--- config.mk ---
export PLATFORM = asap7
export DESIGN_NAME = vga_plot_arbiter
export DESIGN_NICKNAME = d
export VERILOG_FILES = /design/src/rtl/vga_plot_arbiter.sv
export SDC_FILE = /design/constraint.sdc
export NUM_CORES = 1
export LEC_CHECK = 0
export BUFFER_PORTS_ARGS = -buffer_cell BUFx2_ASAP7_75t_R
export CORE_UTILIZATION = 30
export CORNER = BC
export CTS_BUF_LIST = BUFx2_ASAP7_75t_R BUFx4_ASAP7_75t_R BUFx8_ASAP7_75t_R
export DETAILED_ROUTE_END_ITERATION = 12
export GPL_ROUTABILITY_DRIVEN = 0
export HOLD_SLACK_MARGIN = 6.0
export PLACE_DENSITY_LB_ADDON = 0.15
export SLEW_MARGIN = 20
export SYNTH_ARGS = -nofsm -noshare
export SYNTH_HDL_FRONTEND = slang
export SYNTH_SLANG_ARGS = --single-unit
export TNS_END_PERCENT = 20
--- constraint.sdc ---
# times in ps, capacitances in fF
create_clock -name clk -period 740 [get_ports clk]
set_clock_uncertainty 10 [all_clocks]
set_input_delay 148 -clock clk [delete_from_list [all_inputs] [get_ports clk]]
set_output_delay 148 -clock clk [all_outputs]
set_load 2 [all_outputs]
--- src/rtl/vga_plot_arbiter.sv ---
// Round-robin arbiter for the vga_adapter pixel port between two requesters,
// with a built-in full-screen clear sweep that pre-empts both requesters.
`timescale 1ns/1ps
module vga_plot_arbiter #(
  parameter int unsigned XW    = 8,
  parameter int unsigned YW    = 7,
  parameter int unsigned CW    = 3,
  parameter int unsigned X_MAX = 159,
  parameter int unsigned Y_MAX = 119
) (
  input  logic          clk,
  input  logic          rst,
  input  logic          clear_req,
  input  logic [CW-1:0] bg_colour,
  output logic          clear_busy,
  input  logic          req0_valid,
  input  logic [XW-1:0] req0_x,
  input  logic [YW-1:0] req0_y,
  input  logic [CW-1:0] req0_col,
  output logic          req0_ready,
  input  logic          req1_valid,
  input  logic [XW-1:0] req1_x,
  input  logic [YW-1:0] req1_y,
  input  logic [CW-1:0] req1_col,
  output logic          req1_ready,
  output logic [XW-1:0] x,
  output logic [YW-1:0] y,
  output logic [CW-1:0] colour,
  output logic          plot
);

  typedef enum logic {ARB = 1'b0, CLEAR = 1'b1} state_t;

  state_t        state, state_d;
  logic          last;      // 1: requester 1 was granted most recently
  logic [XW-1:0] cx;
  logic [YW-1:0] cy;
  logic [CW-1:0] bg;
  logic          grant0, grant1;
  logic [XW-1:0] win_x;
  logic [YW-1:0] win_y;
  logic [CW-1:0] win_col;
  logic          in_range;
  logic          sweep_end;

  assign sweep_end = (cx == XW'(X_MAX)) && (cy == YW'(Y_MAX));

  // Next state and grant decode
  always_comb begin
    state_d = state;
    grant0  = 1'b0;
    grant1  = 1'b0;
    case (state)
      ARB: begin
        if (clear_req) begin
          state_d = CLEAR;
        end else if (req0_valid && req1_valid) begin
          grant0 = last;
          grant1 = ~last;
        end else begin
          grant0 = req0_valid;
          grant1 = req1_valid;
        end
      end
      CLEAR: begin
        if (sweep_end) state_d = ARB;
      end
      default: state_d = ARB;
    endcase
  end

  assign win_x    = grant1 ? req1_x   : req0_x;
  assign win_y    = grant1 ? req1_y   : req0_y;
  assign win_col  = grant1 ? req1_col : req0_col;
  assign in_range = (win_x <= XW'(X_MAX)) && (win_y <= YW'(Y_MAX));

  // Readies are held low throughout reset, whatever the valids do
  assign req0_ready = grant0 & rst;
  assign req1_ready = grant1 & rst;
  assign clear_busy = (state == CLEAR);

  always_ff @(posedge clk or negedge rst) begin
    if (!rst) begin
      state  <= ARB;
      last   <= 1'b1;
      cx     <= '0;
      cy     <= '0;
      bg     <= '0;
      x      <= '0;
      y      <= '0;
      colour <= '0;
      plot   <= 1'b0;
    end else begin
      state <= state_d;
      plot  <= 1'b0;
      case (state)
        ARB: begin
          if (clear_req) begin
            cx <= '0;
            cy <= '0;
            bg <= bg_colour;
          end else if (grant0 || grant1) begin
            last <= grant1;
            if (in_range) begin
              x      <= win_x;
              y      <= win_y;
              colour <= win_col;
              plot   <= 1'b1;
            end
          end
        end
        CLEAR: begin
          x      <= cx;
          y      <= cy;
          colour <= bg;
          plot   <= 1'b1;
          if (cx == XW'(X_MAX)) begin
            cx <= '0;
            cy <= cy + YW'(1);
          end else begin
            cx <= cx + XW'(1);
          end
        end
        default: ;
      endcase
    end
  end

endmodule

==> key figures, run 1 <==
Critical path
  – Worst Path Class, Setup: reg2out
  – Slowest-stage cell, CP: DFFASRHQNx1
  – Cell Chain, Critical Path: AND3x1 -> AND3x1 -> BUFx2
  – Arr. time, crit path: 286 ps
  – WP data required: 582 ps
  – CP startpoint kind: register
  – Cell mode on critical path: AND3x1
  – Flop2flop setup slack: 314 ps
  – CP Max Fanout: 37
  – Setup crit end kind: output port
  – CP max stage delay: 115 ps
  – Crit Reg-Reg Startpoint: clear_busy
  – Reg-to-Reg End: y[5]
  – R2R cell count: 5

Synth
  – Synth cell count leaders: AO21x1 (55), DFFASRHQNx1 (39), INVx1 (37)
  – Synth top area share: 41.44%
  – Sequential area share after synthesis: 41.44%
  – Cells after synthesis: between 200 and 300
  – Top-count cell post-synth: AO21x1
  – Synth unique cells: 24
  – Synth area leader: DFFASRHQNx1
  – Synth top area cells: DFFASRHQNx1 (41%), AO21x1 (13%), OA21x2 (6.6%)
  – Asr flop ratio synth: 100.0%
  – Yosys warning total: 1
  – Synth Flop Type: DFFASRHQNx1
  – Mean Syn Cell Area: roughly 0.13 um^2
  – #FFs+latches synth: 39
  – Mapped cell area: 35.68 um^2

Power
  – Switching pwr: 76.60 uW
  – Sw frac: 33.05%
  – Total chip power: approximately 230 uW
  – Static leakage: between 20 and 25 nW
  – Clock share of power: 24.0%
  – Comb power frac: between 30 and 40%
  – Sequential Power Share: a little over two fifths
  – Max IR drop VDD: between 2 and 2.5 mV
  – P_int: 155.1 uW
  – Pwr Density: 5258 mW/mm^2

Die
  – Core box area: 117.2 um^2
  – Die Wd: 12.91 um
  – FP Rows: 40
  – DIE AREA: ~170 um^2
  – Initial Util: 30.44%
  – # IOs: 66
  – Die Y: 12.91 um

Timing
  – Hold Slack: 33.82 ps
  – Relative slew slack: 44.50%
  – Max-slew violations: 0
  – Unrepaired setup endpoints after global routing: false
  – Setup TNS: 0 ps
  – Peak Freq: 2253 MHz
  – Final setup viols: 0
  – Worst setup margin: about 300 ps
  – Hold Fails Final Rpt: 0
  – Worst-Margin Slew: between 150 and 200 ps
  – Clock period minus final worst setup slack: roughly 440 ps
  – Final period utilization: 59.98%

Global routing
  – GR Overflow Total: 0
  – Vias in the first global route: 2,763
  – GR Util All Layers: 6.288%
  – First-pass GRT wire length: 1.312 mm
  – Largest net degree at the start of global routing: 42

Routing
  – # DRC: 0
  – Vias per cell: between 6 and 7
  – DRT iter0 DRCs: 47
  – Routed WL per cell: 1.901 um
  – Vias: 2,970
  – Post-route ant nets: 0
  – Pre-antenna DRT Iters: 4
  – Final WL: between 800 and 900 um

Placed design
  – Placed Instances: 448
  – Placed cell areas: 43.14 um^2
  – Place WS: 281.7 ps
  – IO Port Bufs: 65
  – HPWL Detailed: between 600 and 700 um

Finish
  – Fill cells: around 630
  – Final instance area: 44.08 um^2
  – Layout Nets: 419
  – Core Util, Final: 37.60%
  – Fin cells: 456
  – Antenna Diode Count: 0
  – Syn-to-layout area delta: 23.54%
  – Share of layout cells above drive strength 1: about 34%

Clocking
  – CTS tree: done
  – Root buffer cell: BUFx4
  – Clk slew on worst S/H paths: 18 ps
  – H-Tree Depth: 2
  – Post-CTS resize count: 0
  – Post-CTS setup buffer count: 0
  – Clock Tree Buf Depth: 2
  – Hold buffers post-CTS: 0
  – Clock sink total: 39
  – Num CTS Buffers: 5
  – Worst-Skew Late Latency: 42 ps

Min path
  – Hold Path Stages: 1
  – Hold EP: cx[5]
  – HP Class: reg2reg
  – Hold Startpoint: cx[5]

Outcome
  – Status: completed

Job
  – Maxcap violations: 0
[power groups by stage]
stage | combinational [mW] | sequential, mW | clock, mW
floorplan | 0.0586 | 0.0969 | 0
global placement | 0.0797 | 0.0982 | 0
detailed placement | 0.0802 | 0.0984 | 0
CTS | 0.0804 | 0.0967 | 0.0567
global route | 0.0838 | 0.0975 | 0.0590
finish | 0.0795 | 0.0966 | 0.0556
[cells by family (layout without fill, tap and decap cells)]
| logic type | count (synthesis) | in the layout | synth area share, % |
|---|---|---|---|
| XOR/XNOR | 1 | 1 | 0.4495 |
| buffers and inverters | 55 | 111 | 8.337 |
| AND/OR/NAND/NOR | 77 | 77 | 19.25 |
| other | 1 | 39 | 0.1226 |
| flip-flops | 39 | 39 | 41.44 |
| AO/OA/AOI/OAI | 109 | 109 | 30.40 |
[placed cells by master, fill, tap and decap left out, types with 7 or more instances in the layout]
cell	count
BUFx2	66
OR3x1	15
AND3x1	24
INVx1	37
OA211x2	18
AO21x1	55
TIEHIx1	39
OA21x2	23
NAND2x1	18
OAI21x1	7
DFFASRHQNx1	39
[state kept, by name (all words and copies together) (netlist names)]
signal	count
cx	8
last	1
cy	7
x	8
y	7
colour	3
clear_busy	1
bg	3
plot	1
[worst max-delay path by stage]
stage,start,endpoint,slack [ps],depth (start not counted)
6_report,clear_busy,req1_ready,296,3
5_1_grt,clear_busy,req1_ready,286,3
4_1_cts,clear_busy,req1_ready,295,3
3_5_place_dp,clear_req,y[5],282,7
3_3_place_gp,clear_req,y[4],285,7
2_1_floorplan,clear_req,req1_ready,332,5
[per-layer routing]
layer  vias up  GRT usage (%)  wire length [um]
M7           -              0                 0
M6           0              0                 0
M5           0          3.106                64
M4          56          1.611                63
M3         179          12.29               406
M2        1611          13.94               333
M1        1124              -                 -
[critical path, delay by kind of cell, from the launching register on]
kind                   cells  cell delay (ps)
buffers and inverters      1               16
AND/OR/NAND/NOR            2              105
flip-flops                 1              115
[layout make-up]
class | count | area, um^2 | area share, %
multi-input combinational | 187 | 17.88 | 40.56
sequential | 39 | 14.78 | 33.54
timing repair buffer | 66 | 4.826 | 10.95
tap | 80 | 2.333 | 5.293
tie | 39 | 1.706 | 3.870
inverter | 37 | 1.618 | 3.672
clock buffer | 8 | 0.9331 | 2.117
(Power assumes the default switching activity.)
==> inputs of run 2 (changes only) <==
==> constraint.sdc (replaced) <==
# times in ps, capacitances in fF
create_clock -name clk -period 425 [get_ports clk]
set_clock_uncertainty 10 [all_clocks]
set_input_delay 85 -clock clk [delete_from_list [all_inputs] [get_ports clk]]
set_output_delay 85 -clock clk [all_outputs]
set_load 2 [all_outputs]
==> run 2 against run 1 <==
  * Wire length up 0.92%
  * Setup slack worse by 190 ps
  * Register-to-register slack worse by 190 ps
  * Die area unchanged
  * Critical endpoint is now clear_busy
  * Via count down 3.4%
  * Count of clock-buffer cells in the layout down 2
  * First-iteration DRC count up 53%
  * Non-clock buffer count up 4
  * Critical path type unchanged
  * Highest routed layer unchanged
==> key figures, run 2 (synthesis gave the netlist of run 1 again) <==
Die
  – # IOs: 66 (unchanged)
  – Die Wd: 12.91 um (unchanged)
  – Die Y: 12.91 um (unchanged)
  – Initial Util: 30.44% (unchanged)
  – DIE AREA: 166.5 um^2 (unchanged)
  – Core box area: 117.2 um^2 (unchanged)
  – FP Rows: 40 (unchanged)

Global routing
  – GRT M2 Usage: 14.66% (+0.72 points)
  – First-pass GRT wire length: 1.346 mm (+2.6%)
  – GRT Max-Usage Layer: M2
  – GR Overflow Total: 0 (unchanged)
  – M4 usage: 1.491% (-0.12 points)
  – GR Util All Layers: 6.452% (+0.16 points)
  – Largest net degree at the start of global routing: 37 (-12%)
  – Vias in the first global route: 2,778 (+0.54%)
  – Grt M3 use: 13.14% (+0.85 points)

Placed design
  – Place WS: 90.25 ps (-191.4 ps)
  – Placed Instances: 452 (+0.89%)
  – HPWL Detailed: 667.8 um (+1.1%)
  – Placed cell areas: 43.49 um^2 (+0.81%)
  – IO Port Bufs: 65 (unchanged)

Critical path
  – Reg-to-Reg End: y[0]
  – CP max stage delay: 56 ps (-59 ps)
  – Setup crit end kind: output port
  – R2R cell count: 6 (+1)
  – Arr. time, crit path: 219 ps (-67 ps)
  – Slowest-stage cell, CP: INVx1
  – Critical path endpoint: clear_busy
  – Crit Reg-Reg Startpoint: last
  – Worst Path Class, Setup: reg2out
  – CP delay by family, top: buffers and inverters
  – Flop2flop setup slack: 123 ps (-192 ps)
  – Worst Setup SP: clear_busy
  – CP startpoint kind: register
  – WP depth: 3 (unchanged)
  – Buffers & Inverters on Critical Path: 3 (+2)
  – Cell Chain, Critical Path: BUFx3 -> INVx1 -> BUFx2
  – CP Max Fanout: 36 (-2.7%)
  – WP data required: 330 ps (-252 ps)

Finish
  – Fin cells: 458 (+0.44%)
  – Share of layout cells above drive strength 1: 34.13% (+0.35 points)
  – Commonest non-fill, non-tap cell in the layout: BUFx2
  – Syn-to-layout area delta: 23.54% (unchanged)
  – Largest registers: cx: 8 flops, x: 8 flops
  – Core Util, Final: 37.60% (unchanged)
  – Antenna Diode Count: 0 (unchanged)
  – Layout Nets: 423 (+0.95%)
  – Most frequent cells in the layout: BUFx2 (66), AO21x1 (55), DFFASRHQNx1 (39), TIEHIx1 (39), INVx1 (37)
  – Fill cells: 641 (+1.6%)
  – Final instance area: 44.08 um^2 (unchanged)

Clocking
  – Root buffer cell: BUFx4
  – Post-CTS setup buffer count: 0 (unchanged)
  – Num CTS Buffers: 5 (unchanged)
  – Worst-Skew Late Latency: 42 ps (about the same)
  – H-Tree Depth: 2 (unchanged)
  – Clock sink total: 39 (unchanged)
  – Clock Tree Buf Depth: 2 (unchanged)
  – Post-CTS resize count: 0 (unchanged)
  – CTS tree: done
  – Hold buffers post-CTS: 0 (unchanged)
  – Clk slew on worst S/H paths: 17 ps (about the same)

Routing
  – Final WL: 875 um (+0.92%)
  – # DRC: 0 (unchanged)
  – DRT iter0 DRCs: 72 (+53%)
  – M3 wire length: 434 um (+6.9%)
  – Pre-antenna DRT Iters: 3 (-1)
  – Routed WL per cell: 1.910 um (+0.48%)
  – Routed M2 length: 346 um (+3.9%)
  – Post-route ant nets: 0 (unchanged)
  – Vias: 2,869 (-3.4%)
  – Vias per cell: 6.264 (-3.8%)
  – DR WL M4: 51 um (-19%)

Timing
  – Hold Fails Final Rpt: 0 (unchanged)
  – Max-slew violations: 0 (unchanged)
  – Final period utilization: 73.88%
  – Worst-Margin Slew: 110.9 ps (-66.67 ps)
  – Worst setup margin: 111.0 ps (-185.2 ps)
  – Relative slew slack: 65.34% (+21 points)
  – Setup TNS: 0 ps (unchanged)
  – Final setup viols: 0 (unchanged)
  – Hold Slack: 33.69 ps (-0.1337 ps)
  – Clock period minus final worst setup slack: 314.0 ps
  – Unrepaired setup endpoints after global routing: false
  – Peak Freq: roughly 3200 MHz

Min path
  – HP Class: reg2reg
  – Hold Startpoint: cx[5]

Power
  – Static leakage: 22.43 nW (+0.56%)
  – Total chip power: 379.9 uW (+64%)
  – Max IR drop VDD: 3.291 mV (+49%)
  – Pwr Density: 8620 mW/mm^2 (+64%)

Job
  – Maxcap violations: 0 (unchanged)

Outcome
  – Status: completed
run 2: changes by cell type in the layout (fill, tap and decap cells not counted), sizes merged:
cell  change
BUF       +2
run 2: where the power goes:
group | internal (mW) | total [mW] | switching (mW)
logic | 0.0711 | 0.139 | 0.0680
registers | 0.147 | 0.168 | 0.0209
clock network | 0.0313 | 0.0727 | 0.0414
run 2: layer usage:
metal | vias to the layer above | share of wire (%)
M1 | 1130 | -
M2 | 1562 | 40
M3 | 126 | 50
M4 | 51 | 5.8
M5 | 0 | 4.8
M6 | 0 | 0
M7 | - | 0
run 2: final cells by class:
| class | count | area [um^2] | area share, % |
|---|---|---|---|
| repair buffers | 70 | 5.176 | 11.74 |
| flip-flops and latches | 39 | 14.78 | 33.54 |
| well taps | 80 | 2.333 | 5.293 |
| tie cells | 39 | 1.706 | 3.870 |
| multi-input cells | 187 | 17.88 | 40.56 |
| clock buffers | 6 | 0.5832 | 1.323 |
| inverters | 37 | 1.618 | 3.672 |
run 2: worst min path at each step:
stage                        to  slack (ps)  cells past startpoint
after floorplan           cx[5]          31                      1
after global placement    cx[5]          34                      1
after detailed placement  cx[5]          33                      1
after CTS                 cx[5]          34                      1
after global routing      cx[5]          35                      1
final                     cx[5]          34                      1
run 2: worst reg2reg max path, delay by kind of cell, from the launching register on:
| family | cells | stage delay, ps |
|---|---|---|
| and+or+nand+nor | 2 | 70 |
| DFF | 1 | 53 |
| buffers and inverters | 1 | 16 |
| AOI/OAI and AO/OA | 3 | 139 |
==> inputs of run 3 (changes only) <==
==> constraint.sdc (replaced) <==
# times in ps, capacitances in fF
create_clock -name clk -period 260 [get_ports clk]
set_clock_uncertainty 10 [all_clocks]
set_input_delay 52 -clock clk [delete_from_list [all_inputs] [get_ports clk]]
set_output_delay 52 -clock clk [all_outputs]
set_load 2 [all_outputs]
==> run 3 against run 2 <==
  * Cell area up 3.0%
  * Flip-flop and latch count unchanged
  * Critical path depth rose by 2
  * First-iteration DRC count down 5.6%
  * Combinational power grew 71%
  * Global-route usage rose by 0.099 points
  * Setup slack worse by 100 ps
  * Critical endpoint is now req1_ready
  * Largest cell class unchanged
  * Highest routed layer unchanged
==> key figures, run 3 (synthesis gave the netlist of run 1 again) <==
Timing
  – Max-slew violations: 0 (unchanged)
  – Setup TNS: 0 ps (unchanged)
  – Final setup viols: 0 (unchanged)
  – Relative slew slack: 76.64% (+11 points)
  – Hold Slack: 11.87 ps (-21.82 ps)
  – Peak Freq: 3998 MHz
  – Clock period minus final worst setup slack: 250.1 ps
  – Final period utilization: a little over nine tenths
  – Worst-Margin Slew: 74.75 ps (-36.18 ps)
  – Hold Fails Final Rpt: 0 (unchanged)
  – Unrepaired setup endpoints after global routing: false

Power
  – Pwr Density: 14,100 mW/mm^2 (+64%)
  – Sw frac: 34.55% (+0.26 points)
  – Static leakage: 23.85 nW (+6.3%)
  – Clock share of power: 20.6% (+1.5 points)
  – Comb power frac: 36.9% (+0.3 points)
  – P_int: 419.1 uW (+68%)
  – Max IR drop VDD: 5.608 mV (+70%)
  – Sequential Power Share: 42.5% (-1.8 points)
  – Switching pwr: 221.3 uW (+70%)

Global routing
  – M4 usage: 1.611% (+0.12 points)
  – GRT M2 Usage: 15.66% (+1.0 points)
  – Grt M3 use: 12.55% (-0.59 points)
  – GR Util All Layers: 6.551% (+0.099 points)
  – GRT Max-Usage Layer: M2
  – GR Overflow Total: 0 (unchanged)
  – Largest net degree at the start of global routing: 33 (-11%)
  – Vias in the first global route: 2,866 (+3.2%)
  – First-pass GRT wire length: 1.381 mm (+2.6%)

Finish
  – Area of the multi-input gates: 17.88 um^2 (unchanged)
  – Layout Nets: 437 (+3.3%)
  – Syn-to-layout area delta: 27.30%
  – Most frequent cells in the layout: BUFx2 (68), AO21x1 (55), DFFASRHQNx1 (39), TIEHIx1 (39), INVx1 (37)
  – Largest registers: cx: 8 flops, x: 8 flops
  – Fill cells: 643 (+0.31%)
  – Antenna Diode Count: 0 (unchanged)
  – Register Area: 14.78 um^2 (unchanged)
  – Share of layout cells above drive strength 1: 36.80% (+2.7 points)
  – Commonest non-fill, non-tap cell in the layout: BUFx2

Min path
  – HP Class: in2reg

Die
  – Initial Util: 30.44% (unchanged)
  – Die Wd: 12.91 um (unchanged)
  – # IOs: 66 (unchanged)
  – Die Y: 12.91 um (unchanged)
  – Core box area: 117.2 um^2 (unchanged)
  – DIE AREA: 166.5 um^2 (unchanged)
  – FP Rows: 40 (unchanged)

Routing
  – Final WL: 885 um (+1.1%)
  – # DRC: 0 (unchanged)
  – Vias: 3,027 (+5.5%)
  – Vias per cell: 6.386 (+1.9%)
  – Post-route ant nets: 0 (unchanged)
  – DRT iter0 DRCs: 68 (-5.6%)
  – Routed WL per cell: 1.867 um (-2.3%)
  – Pre-antenna DRT Iters: 4 (+1)

Critical path
  – CP startpoint kind: register
  – Setup crit end kind: output port
  – Worst Path Class, Setup: reg2out
  – Cell Chain, Critical Path: INVx1 -> NAND2x1 -> BUFx3 -> AND3x1 -> BUFx2
  – CP Max Fanout: 11 (-69%)
  – Slowest-stage cell, CP: DFFASRHQNx1
  – CP max stage delay: 49 ps (-6 ps)
  – WP data required: 198 ps (-132 ps)
  – Arr. time, crit path: 188 ps (-31 ps)

Outcome
  – Status: completed

Clocking
  – Clock sink total: 39 (unchanged)
  – Root buffer cell: BUFx4
  – Post-CTS resize count: 0 (unchanged)
  – CTS tree: done
  – Clk slew on worst S/H paths: 18 ps (about the same)
  – Worst-Skew Late Latency: 42 ps (about the same)
  – Num CTS Buffers: 5 (unchanged)
  – Clock Tree Buf Depth: 2 (unchanged)
  – H-Tree Depth: 2 (unchanged)

Placed design
  – HPWL Detailed: 684.1 um (+2.4%)
  – IO Port Bufs: 65 (unchanged)

Job
  – Maxcap violations: 0 (unchanged)
==> run 3: per-stage QoR <==
| stage | worst slack (ps) | power, mW | cell area, um^2 | cells | util, % |
|---|---|---|---|---|---|
| finish | 9.882 | 0.6404 | 45.42 | 474 | 38.74 |
| floorplan | 18.16 | 0.4426 | 37.34 | 320 | - |
| global placement | 26.94 | 0.5126 | 44.19 | 460 | 37.70 |
| global route | 1.296 | 0.6661 | 45.42 | 474 | 38.74 |
| CTS | 4.442 | 0.6444 | 45.24 | 472 | 38.59 |
| detailed placement | 24.95 | 0.5136 | 44.19 | 460 | 37.70 |
==> run 3: layout make-up <==
| class | count | area share, % |
|---|---|---|
| Multi-Input combinational cell | 187 | 39.36 |
| Sequential cell | 39 | 32.55 |
| Timing Repair Buffer | 84 | 14.06 |
| Tap cell | 80 | 5.136 |
| Tie cell | 39 | 3.756 |
| Inverter | 37 | 3.563 |
| Clock buffer | 7 | 1.445 |
| Clock inverter | 1 | 0.1284 |
==> run 3: final timing paths <==
check | from | endpoint | slack, ps | cells past startpoint
max | last | req1_ready | 10 | 5
min | bg_colour[2] | bg[2] | 12 | 2
max reg2reg | cx[4] | cy[6] | 21 | 6
min reg2reg | cx[5] | cx[5] | 33 | 1
max in group asynchronous | rst | cx[4] | 170 | 3
min in group asynchronous | rst | cy[5] | 13 | 2
==> run 3: what timing repair did <==
action | in CTS | in global routing
hold endpoints to repair | 8 | 0
hold buffers | 1 | 0
setup endpoints to repair | 1 | 1
setup buffers | 3 | 2
==> run 3: power by group through the flow <==
stage	Combinational, mW	Sequential, mW	Clock (mW)
2_1_floorplan	0.167	0.276	0
3_5_place_dp	0.236	0.278	0
4_1_cts	0.237	0.272	0.135
3_3_place_gp	0.235	0.277	0
5_1_grt	0.250	0.275	0.142
6_report	0.237	0.272	0.132
==> run 3: critical path, delay by kind of cell (launching register included) <==
kind	cells	cell delay, ps
flops	1	49
buf+inv	3	54
simple gates	2	41
==> run 3: per-layer routing <==
metal,wire [um],part of all wire [%]
M7,0,0
M6,0,0
M5,44,5.0
M4,69,7.8
M3,420,47
M2,351,40
